--- src/rtl/fb_pkg.sv ---
// Frame-buffer geometry and VGA 640x480@60 timing, shared by rasterizer, scan-out and top level.
// Constants and types only: no latency, no flow control.
// Also holds the colour-bar index helper used by the optional test pattern.
package fb_pkg;

    localparam int FB_W      = 320;
    localparam int FB_H      = 240;
    localparam int FB_ADDR_W = 17;
    localparam int FB_DEPTH  = FB_W * FB_H;

    typedef logic [11:0] rgb444_t;

    localparam int VGA_H_ACTIVE = 640;
    localparam int VGA_H_FP     = 16;
    localparam int VGA_H_SYNC   = 96;
    localparam int VGA_H_BP     = 48;
    localparam int VGA_V_ACTIVE = 480;
    localparam int VGA_V_FP     = 10;
    localparam int VGA_V_SYNC   = 2;
    localparam int VGA_V_BP     = 33;

    // Eight equal bars across the active width; bar_w is a build-time constant.
    function automatic logic [2:0] bar_of(input int h, input int bar_w);
        logic [2:0] idx;
        idx = 3'd0;
        for (int k = 1; k < 8; k++) begin
            if (h >= k * bar_w) idx = 3'(k);
        end
        return idx;
    endfunction

endpackage

--- src/rtl/fb_scanout_if.sv ---
// Frame-buffer read port: address out, synchronous-read data back one clock later.
// Latency: data follows the address by exactly one clock.
// No backpressure: the BRAM port accepts a read every clock.
interface fb_scanout_if;
    import fb_pkg::*;

    logic [FB_ADDR_W-1:0] fb_r_addr;
    rgb444_t              fb_r_data;

    modport master (output fb_r_addr, input fb_r_data);
    modport slave  (input fb_r_addr, output fb_r_data);

endinterface

--- src/rtl/fb_scanout_timing.sv ---
// VGA raster timing: pixel-tick divider, h/v counters, raw syncs, active/vblank, frame_start.
// Latency: combinational decode of the registered counters; frame_start coincides with the (0,0) tick.
// No backpressure; enable low parks divider and counters at zero.
module vga_timing_gen
    import fb_pkg::*;
#(
    parameter int CLK_DIV  = 4,
    parameter int H_ACTIVE = VGA_H_ACTIVE,
    parameter int H_FP     = VGA_H_FP,
    parameter int H_SYNC   = VGA_H_SYNC,
    parameter int H_BP     = VGA_H_BP,
    parameter int V_ACTIVE = VGA_V_ACTIVE,
    parameter int V_FP     = VGA_V_FP,
    parameter int V_SYNC   = VGA_V_SYNC,
    parameter int V_BP     = VGA_V_BP,
    localparam int HW = $clog2(H_ACTIVE + H_FP + H_SYNC + H_BP),
    localparam int VW = $clog2(V_ACTIVE + V_FP + V_SYNC + V_BP)
) (
    input  logic          clk,
    input  logic          rst_n,
    input  logic          enable_i,
    output logic          tick_o,
    output logic [HW-1:0] h_o,
    output logic [VW-1:0] v_o,
    output logic          hsync_o,
    output logic          vsync_o,
    output logic          active_o,
    output logic          vblank_o,
    output logic          frame_start_o
);

    localparam int DW = $clog2(CLK_DIV);

    localparam logic [DW-1:0] DIV_LAST = DW'(CLK_DIV - 1);
    localparam logic [HW-1:0] H_LAST   = HW'(H_ACTIVE + H_FP + H_SYNC + H_BP - 1);
    localparam logic [HW-1:0] H_ACT    = HW'(H_ACTIVE);
    localparam logic [HW-1:0] HS_BEG   = HW'(H_ACTIVE + H_FP);
    localparam logic [HW-1:0] HS_END   = HW'(H_ACTIVE + H_FP + H_SYNC - 1);
    localparam logic [VW-1:0] V_LAST   = VW'(V_ACTIVE + V_FP + V_SYNC + V_BP - 1);
    localparam logic [VW-1:0] V_ACT    = VW'(V_ACTIVE);
    localparam logic [VW-1:0] VS_BEG   = VW'(V_ACTIVE + V_FP);
    localparam logic [VW-1:0] VS_END   = VW'(V_ACTIVE + V_FP + V_SYNC - 1);

    logic [DW-1:0] div_q, div_d;
    logic [HW-1:0] h_q, h_d;
    logic [VW-1:0] v_q, v_d;
    logic          tick;

    always_ff @(posedge clk or negedge rst_n) begin
        if (!rst_n) begin
            div_q <= '0;
            h_q   <= '0;
            v_q   <= '0;
        end else begin
            div_q <= div_d;
            h_q   <= h_d;
            v_q   <= v_d;
        end
    end

    always_comb begin
        tick  = enable_i && (div_q == DIV_LAST);
        div_d = div_q + 1'b1;
        h_d   = h_q;
        v_d   = v_q;
        if (!enable_i) begin
            div_d = '0;
            h_d   = '0;
            v_d   = '0;
        end else if (tick) begin
            div_d = '0;
            if (h_q == H_LAST) begin
                h_d = '0;
                v_d = (v_q == V_LAST) ? '0 : v_q + 1'b1;
            end else begin
                h_d = h_q + 1'b1;
            end
        end
    end

    assign tick_o        = tick;
    assign h_o           = h_q;
    assign v_o           = v_q;
    assign hsync_o       = !((h_q >= HS_BEG) && (h_q <= HS_END));
    assign vsync_o       = !((v_q >= VS_BEG) && (v_q <= VS_END));
    assign active_o      = (h_q < H_ACT) && (v_q < V_ACT);
    assign vblank_o      = (v_q >= V_ACT);
    assign frame_start_o = tick && (h_q == '0) && (v_q == '0);

endmodule

--- src/rtl/fb_scanout.sv ---
// Y-flipped 2x2 pixel-doubled scan-out of the frame buffer to 4-bit VGA; FB_SCANOUT_PATTERN_EN adds colour bars.
// Latency: address registered on the pixel tick, colour/syncs/vblank one pixel tick later; frame_start undelayed.
// No backpressure: one BRAM read per pixel tick; enable low blanks and parks the raster at (0,0).
module fb_scanout
    import fb_pkg::*;
#(
    parameter int CLK_DIV  = 4,
    parameter int H_ACTIVE = VGA_H_ACTIVE,
    parameter int H_FP     = VGA_H_FP,
    parameter int H_SYNC   = VGA_H_SYNC,
    parameter int H_BP     = VGA_H_BP,
    parameter int V_ACTIVE = VGA_V_ACTIVE,
    parameter int V_FP     = VGA_V_FP,
    parameter int V_SYNC   = VGA_V_SYNC,
    parameter int V_BP     = VGA_V_BP
) (
    input  logic         clk,
    input  logic         rst_n,
    input  logic         i_enable,
`ifdef FB_SCANOUT_PATTERN_EN
    input  logic         i_pattern,
`endif
    fb_scanout_if.master fb_rd,
    output logic [3:0]   o_vga_r,
    output logic [3:0]   o_vga_g,
    output logic [3:0]   o_vga_b,
    output logic         o_hsync,
    output logic         o_vsync,
    output logic         o_vblank,
    output logic         o_frame_start
);

    localparam int HW      = $clog2(H_ACTIVE + H_FP + H_SYNC + H_BP);
    localparam int VW      = $clog2(V_ACTIVE + V_FP + V_SYNC + V_BP);
    localparam int FB_COLS = H_ACTIVE / 2;
    localparam int FB_ROWS = V_ACTIVE / 2;

    localparam logic [FB_ADDR_W-1:0] ROW_TOP    = FB_ADDR_W'((FB_ROWS - 1) * FB_COLS);
    localparam logic [FB_ADDR_W-1:0] ROW_STEP   = FB_ADDR_W'(FB_COLS);
    localparam logic [HW-1:0]        H_LAST     = HW'(H_ACTIVE + H_FP + H_SYNC + H_BP - 1);
    localparam logic [VW-1:0]        V_LAST     = VW'(V_ACTIVE + V_FP + V_SYNC + V_BP - 1);
    localparam logic [VW-1:0]        V_ACT_LAST = VW'(V_ACTIVE - 1);

    logic          tick, hs_raw, vs_raw, act_raw, vb_raw, frame_start;
    logic [HW-1:0] h;
    logic [VW-1:0] v;

    vga_timing_gen #(
        .CLK_DIV  (CLK_DIV),
        .H_ACTIVE (H_ACTIVE),
        .H_FP     (H_FP),
        .H_SYNC   (H_SYNC),
        .H_BP     (H_BP),
        .V_ACTIVE (V_ACTIVE),
        .V_FP     (V_FP),
        .V_SYNC   (V_SYNC),
        .V_BP     (V_BP)
    ) u_timing (
        .clk           (clk),
        .rst_n         (rst_n),
        .enable_i      (i_enable),
        .tick_o        (tick),
        .h_o           (h),
        .v_o           (v),
        .hsync_o       (hs_raw),
        .vsync_o       (vs_raw),
        .active_o      (act_raw),
        .vblank_o      (vb_raw),
        .frame_start_o (frame_start)
    );

    logic [FB_ADDR_W-1:0] addr_q, addr_d;
    logic [FB_ADDR_W-1:0] row_q, row_d;
    logic                 act0_q, act0_d, hs0_q, hs0_d, vs0_q, vs0_d, vb0_q, vb0_d;
    rgb444_t              rgb_q, rgb_d;
    logic                 hs_q, hs_d, vs_q, vs_d, vb_q, vb_d;
`ifdef FB_SCANOUT_PATTERN_EN
    logic [2:0]           bar0_q, bar0_d;
`endif

    always_ff @(posedge clk or negedge rst_n) begin
        if (!rst_n) begin
            addr_q <= '0;
            row_q  <= ROW_TOP;
            act0_q <= 1'b0;
            hs0_q  <= 1'b1;
            vs0_q  <= 1'b1;
            vb0_q  <= 1'b0;
            rgb_q  <= '0;
            hs_q   <= 1'b1;
            vs_q   <= 1'b1;
            vb_q   <= 1'b0;
        end else begin
            addr_q <= addr_d;
            row_q  <= row_d;
            act0_q <= act0_d;
            hs0_q  <= hs0_d;
            vs0_q  <= vs0_d;
            vb0_q  <= vb0_d;
            rgb_q  <= rgb_d;
            hs_q   <= hs_d;
            vs_q   <= vs_d;
            vb_q   <= vb_d;
        end
    end

`ifdef FB_SCANOUT_PATTERN_EN
    always_ff @(posedge clk or negedge rst_n) begin
        if (!rst_n) bar0_q <= '0;
        else        bar0_q <= bar0_d;
    end
`endif

    always_comb begin
        addr_d = addr_q;
        row_d  = row_q;
        act0_d = act0_q;
        hs0_d  = hs0_q;
        vs0_d  = vs0_q;
        vb0_d  = vb0_q;
        rgb_d  = rgb_q;
        hs_d   = hs_q;
        vs_d   = vs_q;
        vb_d   = vb_q;
`ifdef FB_SCANOUT_PATTERN_EN
        bar0_d = bar0_q;
`endif
        if (!i_enable) begin
            // Address is left alone so the BRAM port stays quiet while parked.
            row_d  = ROW_TOP;
            act0_d = 1'b0;
            hs0_d  = 1'b1;
            vs0_d  = 1'b1;
            vb0_d  = 1'b0;
            rgb_d  = '0;
            hs_d   = 1'b1;
            vs_d   = 1'b1;
            vb_d   = 1'b0;
        end else if (tick) begin
            if (act_raw) addr_d = row_q + FB_ADDR_W'(h[HW-1:1]);
            // Row base walks down one FB row every second active line; the last line never steps below zero.
            if (h == H_LAST) begin
                if (v == V_LAST)                 row_d = ROW_TOP;
                else if (v[0] && v < V_ACT_LAST) row_d = row_q - ROW_STEP;
            end
            act0_d = act_raw;
            hs0_d  = hs_raw;
            vs0_d  = vs_raw;
            vb0_d  = vb_raw;
`ifdef FB_SCANOUT_PATTERN_EN
            bar0_d = bar_of(int'(h), H_ACTIVE / 8);
`endif
            rgb_d  = act0_q ? fb_rd.fb_r_data : '0;
`ifdef FB_SCANOUT_PATTERN_EN
            if (act0_q && i_pattern) rgb_d = {{4{bar0_q[2]}}, {4{bar0_q[1]}}, {4{bar0_q[0]}}};
`endif
            hs_d   = hs0_q;
            vs_d   = vs0_q;
            vb_d   = vb0_q;
        end
    end

    assign fb_rd.fb_r_addr = addr_q;
    assign o_vga_r         = rgb_q[11:8];
    assign o_vga_g         = rgb_q[7:4];
    assign o_vga_b         = rgb_q[3:0];
    assign o_hsync         = hs_q;
    assign o_vsync         = vs_q;
    assign o_vblank        = vb_q;
    assign o_frame_start   = frame_start;

endmodule

--- src/flat_wrapper.sv ---
// flat-port wrapper written by rule: the top's interface ports become plain ports
module fb_scanout_flat import fb_pkg::*;
#(
    parameter int CLK_DIV  = 4,
    parameter int H_ACTIVE = VGA_H_ACTIVE,
    parameter int H_FP     = VGA_H_FP,
    parameter int H_SYNC   = VGA_H_SYNC,
    parameter int H_BP     = VGA_H_BP,
    parameter int V_ACTIVE = VGA_V_ACTIVE,
    parameter int V_FP     = VGA_V_FP,
    parameter int V_SYNC   = VGA_V_SYNC,
    parameter int V_BP     = VGA_V_BP
)
  (clk, rst_n, i_enable, o_vga_r, o_vga_g, o_vga_b, o_hsync, o_vsync, o_vblank, o_frame_start, fb_rd_fb_r_addr, fb_rd_fb_r_data);
  fb_scanout_if fb_rd_i ();
  input  logic clk;
  input  logic rst_n;
  input  logic i_enable;
  output logic [3:0] o_vga_r;
  output logic [3:0] o_vga_g;
  output logic [3:0] o_vga_b;
  output logic o_hsync;
  output logic o_vsync;
  output logic o_vblank;
  output logic o_frame_start;
  output wire logic [$bits(fb_rd_i.fb_r_addr)-1:0] fb_rd_fb_r_addr;
  input wire logic [$bits(fb_rd_i.fb_r_data)-1:0] fb_rd_fb_r_data;
  assign fb_rd_fb_r_addr = fb_rd_i.fb_r_addr;
  assign fb_rd_i.fb_r_data = fb_rd_fb_r_data;
  fb_scanout #(.CLK_DIV(CLK_DIV), .H_ACTIVE(H_ACTIVE), .H_FP(H_FP), .H_SYNC(H_SYNC), .H_BP(H_BP), .V_ACTIVE(V_ACTIVE), .V_FP(V_FP), .V_SYNC(V_SYNC), .V_BP(V_BP)) u_core (.clk(clk), .rst_n(rst_n), .i_enable(i_enable), .fb_rd(fb_rd_i), .o_vga_r(o_vga_r), .o_vga_g(o_vga_g), .o_vga_b(o_vga_b), .o_hsync(o_hsync), .o_vsync(o_vsync), .o_vblank(o_vblank), .o_frame_start(o_frame_start));
endmodule
--- config.mk ---
export PLATFORM = ihp-sg13g2
export DESIGN_NAME = fb_scanout_flat
export DESIGN_NICKNAME = d
export VERILOG_FILES = /design/src/rtl/fb_pkg.sv /design/src/rtl/fb_scanout_if.sv /design/src/rtl/fb_scanout_timing.sv /design/src/rtl/fb_scanout.sv /design/src/flat_wrapper.sv
export SDC_FILE = /design/constraint.sdc
export NUM_CORES = 1
export LEC_CHECK = 0
export CELL_PAD_IN_SITES_DETAIL_PLACEMENT = 1
export CELL_PAD_IN_SITES_GLOBAL_PLACEMENT = 2
export CORE_AREA = 20 20 155 131
export CTS_CLUSTER_SIZE = 7
export DETAILED_ROUTE_END_ITERATION = 10
export DIE_AREA = 0 0 175 151
export DONT_BUFFER_PORTS = 1
export PLACE_DENSITY_LB_ADDON = 0.3
export SYNTH_ARGS = -nofsm -noshare
export SYNTH_HDL_FRONTEND = slang
export SYNTH_SLANG_ARGS = --single-unit
--- constraint.sdc ---
create_clock -name clk -period 1.9 [get_ports clk]
set_input_delay 0 -clock clk [delete_from_list [all_inputs] [get_ports clk]]
set_output_delay 0 -clock clk [all_outputs]
set_load 0.02 [all_outputs]
Yosys cells after proc, flatten, opt, wreduce, memory -nomap -nowiden

Index checks and enable logic that the tools add are counted.

Register bits: 75
Logic and storage cells: 77
Output and inout bits: 33

$lt $le $gt $ge: 8
Eq/ne operators: 6
Add/sub/neg operators: 5
Reductions and logical operators: 14
Mux-type cells: 31

Operators by type and width:

| operator                                                                          | number |
|---|---|
| 17-bit 2-to-1 mux                                                                 | 5 |
| 10-bit 2-to-1 mux                                                                 | 7 |
| 12-bit 2-to-1 mux                                                                 | 3 |
| 10-bit by 1-bit adder with 10-bit output, second input constant                   | 2 |
| 10-bit == test, second input constant                                             | 2 |
| 10-bit by 9-bit >= comparator with 1-bit output, second input constant            | 2 |
| 10-bit zero test                                                                  | 2 |
| 10-bit by 9-bit less-than comparator with 1-bit output, second input constant     | 2 |
| 17-bit by 9-bit adder with 17-bit output                                          | 1 |
| 17-bit by 9-bit subtractor with 17-bit output, second input constant              | 1 |
| 1-bit 2-to-1 mux                                                                  | 14 |
| 10-bit >= comparator, second input constant                                       | 1 |
| 10-bit less-or-equal comparator, second input constant                            | 1 |
| 10-bit by 9-bit less-or-equal comparator with 1-bit output, second input constant | 1 |
| 10-bit less-than comparator, second input constant                                | 1 |
| 1-bit logical AND                                                                 | 7 |
| 3-bit AND reduction                                                               | 2 |
| 2-bit 2-to-1 mux                                                                  | 2 |
| 2-bit by 1-bit inequality test with 1-bit output, second input constant           | 2 |
| 3-bit by 1-bit inequality test with 1-bit output, second input constant           | 1 |
| 2-bit by 1-bit adder with 2-bit output, second input constant                     | 1 |
| 2-bit == test, second input constant                                              | 1 |
| 1-bit zero test                                                                   | 2 |
| 2-bit AND reduction                                                               | 1 |

Logic depth before layout (Yosys ltp)

Gate-level depths: netlist of the first run.

Depth after elaboration: 7
Depth in mapped cells: 7
Gate-level depth less buffers: 5

Cells and area by module

From an unflattened synthesis of the first run, not the netlist that was laid out.

Cell total of the unflattened synthesis: 396
Area total of the unflattened synthesis: 6486.4 sq um

By module, submodules not included:

| module         | area an instance (sq um) | instances | cells an instance | seq. area each (sq um) |
|---|---|---|---|---|
| fb_scanout     | 4260.1                   | 1         | 255               | 2302.5 |
| vga_timing_gen | 2226.3                   | 1         | 141               | 1077.8 |

Worst setup path before layout of the first run

OpenSTA, ideal clock, no wires.

Kind: register to register
Start: register u_core.u_timing.h_q[4] (netlist: u_core.u_timing.h_o[4])
End: register u_core.row_q[13]
Arrival: 1110 ps
Stages on the path, launching flop included: 7
Setup time: 128 ps
Slack: 662 ps
Data required time: 1772 ps
Clock period less this slack: 1238 ps
Path through: dfrbpq_1 -> nand3_1 -> nor4_2 -> nand4_1 -> buf_4 -> or3_1 -> o21ai_1

Cells in the longest elaborated chain, start to end: 3

Ends and longest elaborated chain:

| element                                                           | RTL line                | RTL |
|---|---|---|
| start: declaration                                                | fb_scanout_timing.sv:45 | `logic [HW-1:0] h_q, h_d;` |
| start signal: assignment                                          | fb_scanout_timing.sv:52 | `h_q <= '0;` |
| start signal: assignment                                          | fb_scanout_timing.sv:56 | `h_q <= h_d;` |
| 10-bit == test                                                    | fb_scanout.sv:142       | `if (h == H_LAST) begin` |
| 2-bit by 1-bit inequality test with 1-bit output (no source line) | --                      |  |
| 3-bit AND reduction (no source line)                              | --                      |  |
| end signal: assignment                                            | fb_scanout.sv:95        | `row_q <= row_d;` |
| end: declaration                                                  | fb_scanout.sv:73        | `logic [FB_ADDR_W-1:0] row_q, row_d;` |

No other way between the ends.
A chain may end at the register's enable or synchronous reset.

Final worst setup path of the first run

Start: input port i_enable
End: register u_core.rgb_q[3]

Cells in the longest elaborated chain, start to end: 2
Elaborated cells between the ends (all ways): 3
Those cells by class: eq/ne (1); mux (1); reduce/logical (1)

Ends and longest elaborated chain:

| element                                                           | RTL line                | RTL |
|---|---|---|
| start: declaration                                                | flat_wrapper.sv:18      | `input logic i_enable;` |
| 1-bit logical AND                                                 | fb_scanout_timing.sv:62 | `tick = enable_i && (div_q == DIV_LAST);` |
| 2-bit by 1-bit inequality test with 1-bit output (no source line) | --                      |  |
| end signal: assignment                                            | fb_scanout.sv:100       | `rgb_q <= rgb_d;` |
| end: declaration                                                  | fb_scanout.sv:75        | `rgb444_t rgb_q, rgb_d;` |

Parallel ways exist; a longest one is shown, timed or not.

==> results.md, run 1 <==
* Worst-margin pin slew at 0.378 ns
* CORE AREA at around 0.014 sq mm
* RePlAce Congestion at 0.498
* CP Launch Type: input port
* Layout cell share with drive strength beyond 1 at 4.63%
* Req. time, crit path at 2.12 ns
* Starting density of the core at 44.9%
* Global route overflow at 0
* Routed wire length at 13,000 microns
* Max Clock Freq at 607 MHz
* WS Path Type: input port to register
* Clock tree buffer depth at 2
* TritonCTS Buffers at 17
* Via count at 2,853
* Status: complete, but fails checks
* Worst-skew pair later-pin latency at roughly 0.33 ns
* WL Metal2 at between 6000 and 7000 microns
* Crit path max-delay family: buffers and inverters
* Post-DP HPWL at 8630 microns
* Int Power at 2.75 mW
* Residual DRC at 0
* Clk sinks at 69
* Fin. Hold Viols at 0
* Dpl cells at 376
* Worst path max stage delay at 0.39 ns
* Psw at 0.549 mW
* Root Driver: buf_4
* Power Density at approximately 460 mW/mm^2
* Final Max Slew Viols at 0
* Placed cell areas at ~0.0064 sq mm
* Period utilization at 86.7%
* Vias in the first global route at approximately 3,000
* Final min period at 1.65 ns
* Failing checks: fanout limit
* Worst path depth at 9
* Syn_area_per_cell at 17.1 sq um
* Setup Skew at 0.00397 ns
* Top post-synthesis cells by area: dfrbpq_1, xnor2_1, o21ai_1, nand2_1, nor2_1
* Std cell rows at 28
* Clk slew on worst S/H paths at 0.03 ns
* Register share of total power at a little under two thirds
* Post-CTS Resized at 0
* Fin area at about 0.0072 sq mm
* Post-Syn Nets at 388
* CP dominant cell by count: buf_1
* CTS tree: built
* Tap cells at 0
* Die area at 0.0264 sq mm
* Overall power at 3.29 mW
* CP Buf/Inv Count at 7
* Cell taking the most area after synthesis: dfrbpq_1
* Share of the synthesized area in the top cell type at 52.9%
* Most common cell after layout, fill and taps aside: dfrbpq_1
* Setup TNS at 0 ns
* Postcts setup bufs at 0
* Worst Path Arrival at between 1.5 and 2 ns
* Final worst setup slack at 0.253 ns
* Hold Path Class: input port to register
* Synthesized area at about 0.0064 sq mm
* Final setup viols at 0
* IO Pins at 48
* Non-Filler Instances at about 430
* Worst path cell trace: dlygate4sd3_1, buf_1, inv_1, buf_1, buf_1, nor3_1, buf_1, a22oi_1, inv_1
* Flops & latches, synth at roughly 70
* Metal3 wire len at about 6200 microns
* Pre-CTS setup slack at 0.368 ns
* Net count, final at about 440
* N_diodes at 0
* Initial DRC Count at roughly 120
* Sequential element share of the synthesized area at 52.9%
* Chip Height at about 150 microns
* DR WL Metal4 at approximately 100 microns
* Slowest CP cell: dlygate4sd3_1
* DR WL/cell at 30.1 microns
* Largest net degree at the start of global routing at 70
* First-pass GRT wire length at 20,000 microns
* Leakage at roughly 440 nW
* Comb pwr share at between 3 and 4%
* Post-route ant nets at 0
* Gr usage total at 6.65%
* Pre-Repair DR Iteration Count at 4
* Area added between synthesis and finish at 12.0%
* Vias per inst at 6.60
* Worst-path fanout max at 8
* H-tree levels at 4
* Die X at 175 microns
* Unrepaired setup endpoints after global routing: false
* Hold Path Cell Cnt at 4
* Setup crit end kind: register
* Clk network pwr share at 32.5%
* Most frequent cells in the layout: dfrbpq_1, inv_1, buf_1
* YS warnings at 1
* Final core occ at 50.3%
* Pins over their fanout limit at 1
* Mapped Cells at around 370
* Cells on worst reg2reg path at 6
* Worst hold slack at 0.0603 ns
* Max_cap viols at 0
* Max VDD drop at 0.00534 V
* Net Sw Frac at 16.7%
* Relative slew slack at 84.9%
* Number of antenna violations at the first check in global routing at 0
* Distinct cell type count after synthesis at 31
* Port buffer count at 0
## sequential cells by signal, summed over array words and instances, names as in the netlist
name / cells
u_core.u_timing.h_o: 10
u_core.hs0_q: 1
u_core.fb_rd.fb_r_addr: 17
u_core.vs0_q: 1
u_core.u_timing.v_o: 10
u_core.o_vsync: 1
u_core.row_q: 11
u_core.rgb_q: 12
u_core.u_timing.div_q: 2
u_core.o_vblank: 1
u_core.vb0_q: 1
u_core.o_hsync: 1
u_core.act0_q: 1
## cell usage after synthesis (all sizes together)
cell	count
nor2b	6
o21ai	27
xnor2	17
nor2	28
and4	2
a21oi	14
and3	4
a22oi	16
nand3	17
dfrbpq	69
nor4	17
nand4	10
nand3b	2
or3	3
or2	4
a221oi	2
nand2	31
a21o	13
xor2	10
nand2b	7
inv	25
and2	6
buf	19
mux2	8
or4	3
nor3	13
## cells by family after synthesis
logic type / after synthesis / synth area share, %
xor gates and xnor gates: 27 / 6.13
muxes: 8 / 2.27
DFF: 69 / 52.9
and+or+nand+nor: 153 / 22.1
AOI/OAI and AO/OA: 72 / 11.6
buffers and inverters: 44 / 4.97
## path summary, 6_finish.rpt
| kind | end | from | slack [ns] |
|---|---|---|---|
| setup / recovery | u_core.rgb_q[3] | i_enable | 0.25 |
| hold / removal | u_core.u_timing.v_o[6] | i_enable | 0.06 |
| setup reg to reg | u_core.row_q[16] | u_core.u_timing.h_o[4] | 0.34 |
| hold reg to reg | u_core.o_vblank | u_core.vb0_q | 0.30 |
| max in group asynchronous | u_core.rgb_q[7] | rst_n | 0.80 |
| min in group asynchronous | u_core.vs0_q | rst_n | 0.33 |
## power groups by stage
stage | Sequential, mW | Clock (mW) | Combinational, mW
final | 2.11 | 1.07 | 0.117
after global routing | 2.11 | 1.15 | 0.130
after CTS | 2.12 | 1.09 | 0.109
after detailed placement | 2.13 | 0 | 0.0693
after global placement | 2.13 | 0 | 0.0676
after floorplan | 2.12 | 0 | 0.0546
## per-layer routing
layer	up-vias	part of all wire [%]	global-route usage (%)
Metal4	0	0.79	0
Metal2	1361	51	16.5
Metal5	-	0	0
Metal1	1468	-	-
Metal3	24	48	10.9
## what timing repair did
action | in CTS | in global routing
endpoints found under the setup margin | 0 | 0
endpoints found under the hold margin | 95 | 0
hold buffers | 15 | 0
## cell type report
cell class	instances	area, sq um
fillers	931	7070
flip-flops and latches	69	3380
multi-input cells	260	2690
repair buffers	50	499
clock buffers	17	392
inverters	25	136
clock inverters	11	59.9
## worst register-to-register path, stage by stage, from the launching register on
cell,delay (ns)
dfrbpq_1,0.24
nand3_1,0.19
nor4_2,0.31
nand4_1,0.28
buf_1,0.19
or2_1,0.15
o21ai_1,0.07
No activity file was read; power rests on OpenSTA's default activity.
==> run 2: changes to the inputs <==
--- a/config.mk
+++ b/config.mk
@@ -7,11 +7,12 @@
 export LEC_CHECK = 0
 export CELL_PAD_IN_SITES_DETAIL_PLACEMENT = 1
 export CELL_PAD_IN_SITES_GLOBAL_PLACEMENT = 2
-export CORE_AREA = 20 20 155 131
+export CORE_AREA = 25 25 160 136
 export CTS_CLUSTER_SIZE = 7
 export DETAILED_ROUTE_END_ITERATION = 10
-export DIE_AREA = 0 0 175 151
+export DIE_AREA = 0 0 185 161
 export DONT_BUFFER_PORTS = 1
+export GPL_TIMING_DRIVEN = 0
 export PLACE_DENSITY_LB_ADDON = 0.3
 export SYNTH_ARGS = -nofsm -noshare
 export SYNTH_HDL_FRONTEND = slang
==> run 2 against run 1 <==
Against the previous run:
- final cell count increased by 0.46%
- first-iteration DRC count grew 16%
- critical endpoint is now u_core.row_q[14]
- the flow still finishes with violations (fanout limit)
- combinational power barely moved
- largest cell class unchanged
- flip-flop and latch count stayed put
- sequential power about the same
- total power increased by 0.47%
- hold slack better by 0.093 ns
==> results.md, run 2 (same netlist as run 1, synthesis figures left out) <==
* Worst hold slack at around 0.15 ns
* Failing checks: fanout limit
* Post-route ant nets at 0
* Pre-Repair DR Iteration Count at 4
* Fin. Hold Viols at 0
* Largest net degree at the start of global routing at 70
* CTS tree: built
* Power Density at 457 mW/mm^2
* Clk slew on worst S/H paths at 0.03 ns
* Setup crit end kind: register
* Register share of total power at 63.6%
* Number of antenna violations at the first check in global routing at 0
* Die X at 185 microns
* Vias per inst at approximately 6.5
* Tap cells at 0
* Initial DRC Count at 141
* Metal3 wire len at 6010 microns
* Hold Path Cell Cnt at 3
* R2r startpoint: u_core.u_timing.h_o[8]
* Routed wire length at approximately 13,000 microns
* Residual DRC at 0
* Most common cell after layout, fill and taps aside: dfrbpq_1
* Int Power at 2.75 mW
* IO Pins at 48
* Reg2reg end: u_core.row_q[14]
* Status: complete, but fails checks
* Pins over their fanout limit at 2
* CP Launch Type: register
* Post-DP HPWL at between 9000 and 10,000 microns
* TritonCTS Buffers at 17
* DR WL/cell at about 30 microns
* RePlAce Congestion at 0.508
* Hold Path Sink: u_core.rgb_q[8]
* Worst-margin pin slew at slightly below 0.5 ns
* Setup Skew at 0.00573 ns
* Unrepaired setup endpoints after global routing: false
* FF-to-FF setup slack at 0.13 ns
* CORE AREA at 0.0142 sq mm
* Net Sw Frac at 17.0%
* Root Driver: buf_4
* Starting density of the core at between 40% and 50%
* Worst-skew pair later-pin latency at 0.33 ns
* Chip Height at 161 microns
* Clk network pwr share at 32.8%
* Post-CTS Resized at 0
* N_diodes at 0
* Vias in the first global route at 3,106
* Leakage at 434 nW
* H-tree levels at 4
* Setup TNS at 0 ns
* Final Max Slew Viols at 0
* Most frequent cells in the layout: dfrbpq_1, inv_1, buf_1
* Worst-path fanout max at 8
* Net count, final at 440
* Global route overflow at 0
* Area added between synthesis and finish at 13.4%
* First-pass GRT wire length at about 21,000 microns
* Worst Path Arrival at 1.99 ns
* Psw at 0.563 mW
* Relative slew slack at 80.6%
* Via count at 2,841
* Layout cell share with drive strength beyond 1 at 5.99%
* Gr usage total at 6.18%
* Clock tree buffer depth at 2
* Max reg flops at 17
* Final min period at 1.77 ns
* Final setup viols at 0
* Fin area at approximately 0.0072 sq mm
* Max Clock Freq at 564 MHz
* WL Metal2 at 6970 microns
* Std cell rows at 28
* Max VDD drop at 0.00425 V
* Hold path start: fb_rd_fb_r_data[8]
* Period utilization at 93.3%
* DR WL Metal4 at about 150 microns
* Clk sinks at 69
* WS Path Type: register to register
* Req. time, crit path at approximately 2.1 ns
* Overall power at 3.31 mW
* Placed cell areas at 0.00651 sq mm
* Max_cap viols at 0
* Hold Path Class: input port to register
* Port buffer count at 0
* Comb pwr share at 3.6%
* Die area at 0.0298 sq mm
* Cells on worst reg2reg path at 9
==> run 2: changes by cell type in the layout (fill, tap and decap cells not counted) <==
cell,delta
buf_2,+2
dlygate4sd3_1,-1
buf_4,+1
buf_8,+2
buf_16,+1
buf_1,-3
==> run 2: worst max-delay path, stage by stage (launching register included) <==
cell,delay (ns)
dfrbpq_1,0.19
buf_8,0.08
buf_1,0.16
nand3b_1,0.16
a21oi_1,0.26
nand4_1,0.25
buf_4,0.14
buf_1,0.17
nor3_1,0.14
a21o_1,0.09
==> run 2: power by group through the flow <==
stage	logic [mW]	clock network [mW]	registers [mW]
after floorplan	0.0546	0	2.12
final	0.118	1.09	2.11
after CTS	0.0941	1.11	2.11
after global placement	0.0683	0	2.13
after global routing	0.133	1.18	2.11
after detailed placement	0.0758	0	2.13
==> run 2: final cells by class <==
| cell class | instances | area (sq um) |
|---|---|---|
| sequential | 69 | 3380 |
| clock buffer | 17 | 392 |
| fill | 931 | 6980 |
| timing repair buffer | 33 | 405 |
| clock inverter | 11 | 59.9 |
| inverter | 25 | 136 |
| multi-input combinational | 260 | 2690 |
| buffer | 19 | 181 |
==> run 2: repair_timing <==
item,CTS,global route
endpoints found under the hold margin,85,69
hold buffers,13,2
endpoints found under the setup margin,2,0
setup buffers,1,0
==> run 2: through the flow <==
stage | instances | utilization [%] | setup WS (ns)
after CTS | 432 | 50.5 | 0.108
after detailed placement | 390 | 45.8 | 0.00307
after floorplan | 373 | - | 0.662
after global routing | 434 | 50.9 | 0.00287
after global placement | 373 | 44.9 | 0.262
final | 434 | 50.9 | 0.127
==> run 2: worst max path at each step <==
stage                           start               end  slack, ns  depth (start not counted)
3_3_place_gp   u_core.u_timing.h_o[4]  u_core.row_q[13]       0.26                          6
4_1_cts        u_core.u_timing.h_o[8]  u_core.row_q[14]       0.11                          9
5_1_grt        u_core.u_timing.h_o[8]  u_core.row_q[14]      0.003                          9
3_5_place_dp   u_core.u_timing.h_o[8]  u_core.row_q[14]      0.003                          9
6_report       u_core.u_timing.h_o[8]  u_core.row_q[14]       0.13                          9
2_1_floorplan  u_core.u_timing.h_o[4]  u_core.row_q[13]       0.66                          6
==> run 2: per-layer routing <==
| metal | share of wire, % | track usage (%) | vias up |
|---|---|---|---|
| Metal3 | 46 | 10.0 | 28 |
| Metal2 | 53 | 15.2 | 1334 |
| Metal5 | 0.046 | 0 | - |
| Metal1 | - | - | 1477 |
| Metal4 | 1.1 | 0 | 2 |
==> run 3: changes to the inputs <==
--- a/config.mk
+++ b/config.mk
@@ -7,13 +7,15 @@
 export LEC_CHECK = 0
 export CELL_PAD_IN_SITES_DETAIL_PLACEMENT = 1
 export CELL_PAD_IN_SITES_GLOBAL_PLACEMENT = 2
-export CORE_AREA = 25 25 160 136
+export CORE_AREA = 25 25 161 137
 export CTS_CLUSTER_SIZE = 7
 export DETAILED_ROUTE_END_ITERATION = 10
-export DIE_AREA = 0 0 185 161
+export DIE_AREA = 0 0 186 162
 export DONT_BUFFER_PORTS = 1
 export GPL_TIMING_DRIVEN = 0
 export PLACE_DENSITY_LB_ADDON = 0.3
+export SKIP_LAST_GASP = 1
 export SYNTH_ARGS = -nofsm -noshare
 export SYNTH_HDL_FRONTEND = slang
+export SYNTH_HIERARCHICAL = 1
 export SYNTH_SLANG_ARGS = --single-unit
==> run 3 against run 2 <==
Against the previous run:
- the flow still finishes with violations (fanout limit)
- clock power hardly changed
- largest power group unchanged
- hold slack better by 0.016 ns
- register-to-register slack better by 0.05 ns
- clock skew decreased by 0.0024 ns
- global-route usage grew 0.37 points
- largest cell class unchanged
- die area up 1.2%
==> results.md, run 3 <==
* Clk sinks at 69
* Multi-input logic area at ~0.0029 sq mm
* CP dominant cell by count: buf_1
* Clk slew on worst S/H paths at ~0.03 ns
* H-tree levels at 4
* Syn_area_per_cell at 16.4 sq um
* First-pass GRT wire length at around 22,000 microns
* Die X at 186 microns
* YS warnings at 5
* Initial DRC Count at 190
* Max Clock Freq at 577 MHz
* Share of the synthesized area in the top cell type at about 52%
* Vias per inst at 6.46
* CORE AREA at approximately 0.015 sq mm
* Hold Path Class: input port to register
* WL Metal2 at roughly 7200 microns
* Largest net degree at the start of global routing at 70
* Max_cap viols at 0
* WS Path Type: input port to register
* Area added between synthesis and finish at 15.2%
* Max VDD drop at 0.00285 V
* Worst-margin pin slew at 0.321 ns
* Mapped Cells at 396
* Top post-synthesis cells by area: dfrbpq_1, o21ai_1, a21oi_1, nand2_1, nand2b_1
* Vias in the first global route at 3,246
* Gr usage total at 6.55%
* Most frequent cells in the layout: dfrbpq_1, buf_1, nand2_1
* Worst Path Arrival at 1.95 ns
* Non-Filler Instances at about 480
* Clock tree buffer depth at 2
* Power Density at 443 mW/mm^2
* Root Driver: buf_4
* Status: complete, but fails checks
* Failing checks: fanout limit
* Worst-skew pair later-pin latency at 0.33 ns
* Ys flop type: dfrbpq_1
* Period utilization at between 90% and 100%
* Final worst setup slack at roughly 0.17 ns
* Synthesized area at 0.00649 sq mm
* Setup Skew at ~0.0033 ns
* Req. time, crit path at 2.11 ns
* Tap cells at 0
* Fillers at 981
* Fin. Hold Viols at 0
* Slowest CP cell: dlygate4sd3_1
* Worst path cell trace: dlygate4sd3_1, buf_1, buf_1, inv_2, nor2_2, buf_1, buf_1, buf_1, nand3_1, a21oi_1, dlygate4sd3_1
* TritonCTS Buffers at 17
* RePlAce Congestion at about 0.53
* IO Pins at 48
* CTS tree: built
* CP Launch Type: input port
* Crit path max-delay family: buffers and inverters
* Chip Height at ~160 microns
* Final min period at 1.73 ns
* Relative slew slack at 87.2%
* Final setup viols at 0
* Worst path max stage delay at 0.41 ns
* DR WL/cell at 30.0 microns
* Most common cell in the synthesized netlist: dfrbpq_1
* Setup crit end kind: register
* Max Used Layer: Metal5
* Routed wire length at 14,300 microns
* N_diodes at 0
* Pre-Repair DR Iteration Count at 4
* Number of antenna violations at the first check in global routing at 0
* Cell taking the most area after synthesis: dfrbpq_1
* CP Buf/Inv Count at 8
* FF-to-FF setup slack at 0.18 ns
* Sequential Area at 0.00338 sq mm
* Global route overflow at 0
* Max reg flops at 17
* Flops & latches, synth at 69
* Die area at ~0.030 sq mm
* Distinct cell type count after synthesis at 27
* Metal3 wire len at 6890 microns
* Commonest cells post-synth: dfrbpq_1, nand2_1, o21ai_1
* Net count, final at 483
* Most common cell after layout, fill and taps aside: dfrbpq_1
* Layout cell share with drive strength beyond 1 at 5.24%
* Post-Syn Nets at 411
* Post-DP HPWL at a little under 10,000 microns
* Std cell rows at 29
* Via count at 3,080
* Sequential element share of the synthesized area at 52.1%
* Worst hold slack at approximately 0.17 ns
* Starting density of the core at 43.7%
* Dpl cells at 418
* Post-route ant nets at 0
* Residual DRC at 0
* Port buffer count at 0
* DR WL Metal4 at 168 microns
* Pins over their fanout limit at 1
* Pre-CTS setup slack at 0.0560 ns
* Final Max Slew Viols at 0
* Worst-path fanout max at 8
* Leakage at 456 nW
run 3: routing by layer:
layer   vias to the layer above  track usage, %
Metal5                        -               0
Metal4                        2               0
Metal3                       31            11.0
Metal2                     1466            15.7
Metal1                     1581               -
run 3: layout make-up:
type                    instances  share of cell area (%)
plain buffers                  17                    1.72
flip-flops and latches         69                    45.2
clock buffers                  17                    5.24
multi-input cells             298                    39.0
clock inverters                11                   0.801
repair buffers                 53                    7.09
inverters                      12                   0.898
run 3: power breakdown:
group,internal (mW),total (mW),switching [mW]
Sequential,2.04,2.10,0.0589
Clock,0.651,1.08,0.433
Combinational,0.0503,0.124,0.0732
Total,2.74,3.31,0.565
run 3: cells by family after synthesis:
family	synth area share, %
AOI/OAI and AO/OA	12.2
muxes	1.68
and+or+nand+nor	25.7
DFF	52.1
buffers and inverters	2.99
xor gates and xnor gates	5.37
run 3: path summary, 6_finish.rpt:
check / start / endpoint / cells past startpoint
worst max-delay path: i_enable / u_core/rgb_q[4] / 11
worst min-delay path: fb_rd_fb_r_data[5] / u_core/rgb_q[5] / 3
worst max register to register: u_core/u_timing/v_o[5] / u_core/fb_rd.fb_r_addr[16] / 11
worst min register to register: u_core/vs0_q / u_core/o_vsync / 2
max in group asynchronous: rst_n / u_core/fb_rd.fb_r_addr[10] / 4
min in group asynchronous: rst_n / u_core/u_timing/v_o[2] / 3
run 3: stage by stage:
stage / utilization (%) / power, mW / area [sq um] / setup TNS [ns]
2_1_floorplan: - / 2.17 / 6490 / 0
3_3_place_gp: 43.7 / 2.20 / 6490 / 0
3_5_place_dp: 44.8 / 2.20 / 6650 / 0
4_1_cts: 49.5 / 3.33 / 7340 / 0
5_1_grt: 50.4 / 3.43 / 7470 / -0.0503
6_report: 50.4 / 3.31 / 7470 / 0
run 3: worst register-to-register path, stage by stage (launching register included):
cell	delay, ns
dfrbpq_1	0.18
buf_1	0.18
nand4_1	0.22
nand2b_1	0.12
a21oi_1	0.08
nand3_1	0.07
buf_1	0.11
buf_2	0.18
buf_1	0.13
buf_1	0.18
nand2_1	0.09
o21ai_1	0.05
run 3: timing repair:
action                                 CTS  global route
setup buffers                            0             4
setup endpoints to repair                0            20
endpoints found under the hold margin   89             0
resized for setup                        0             3
hold buffers                            15             0
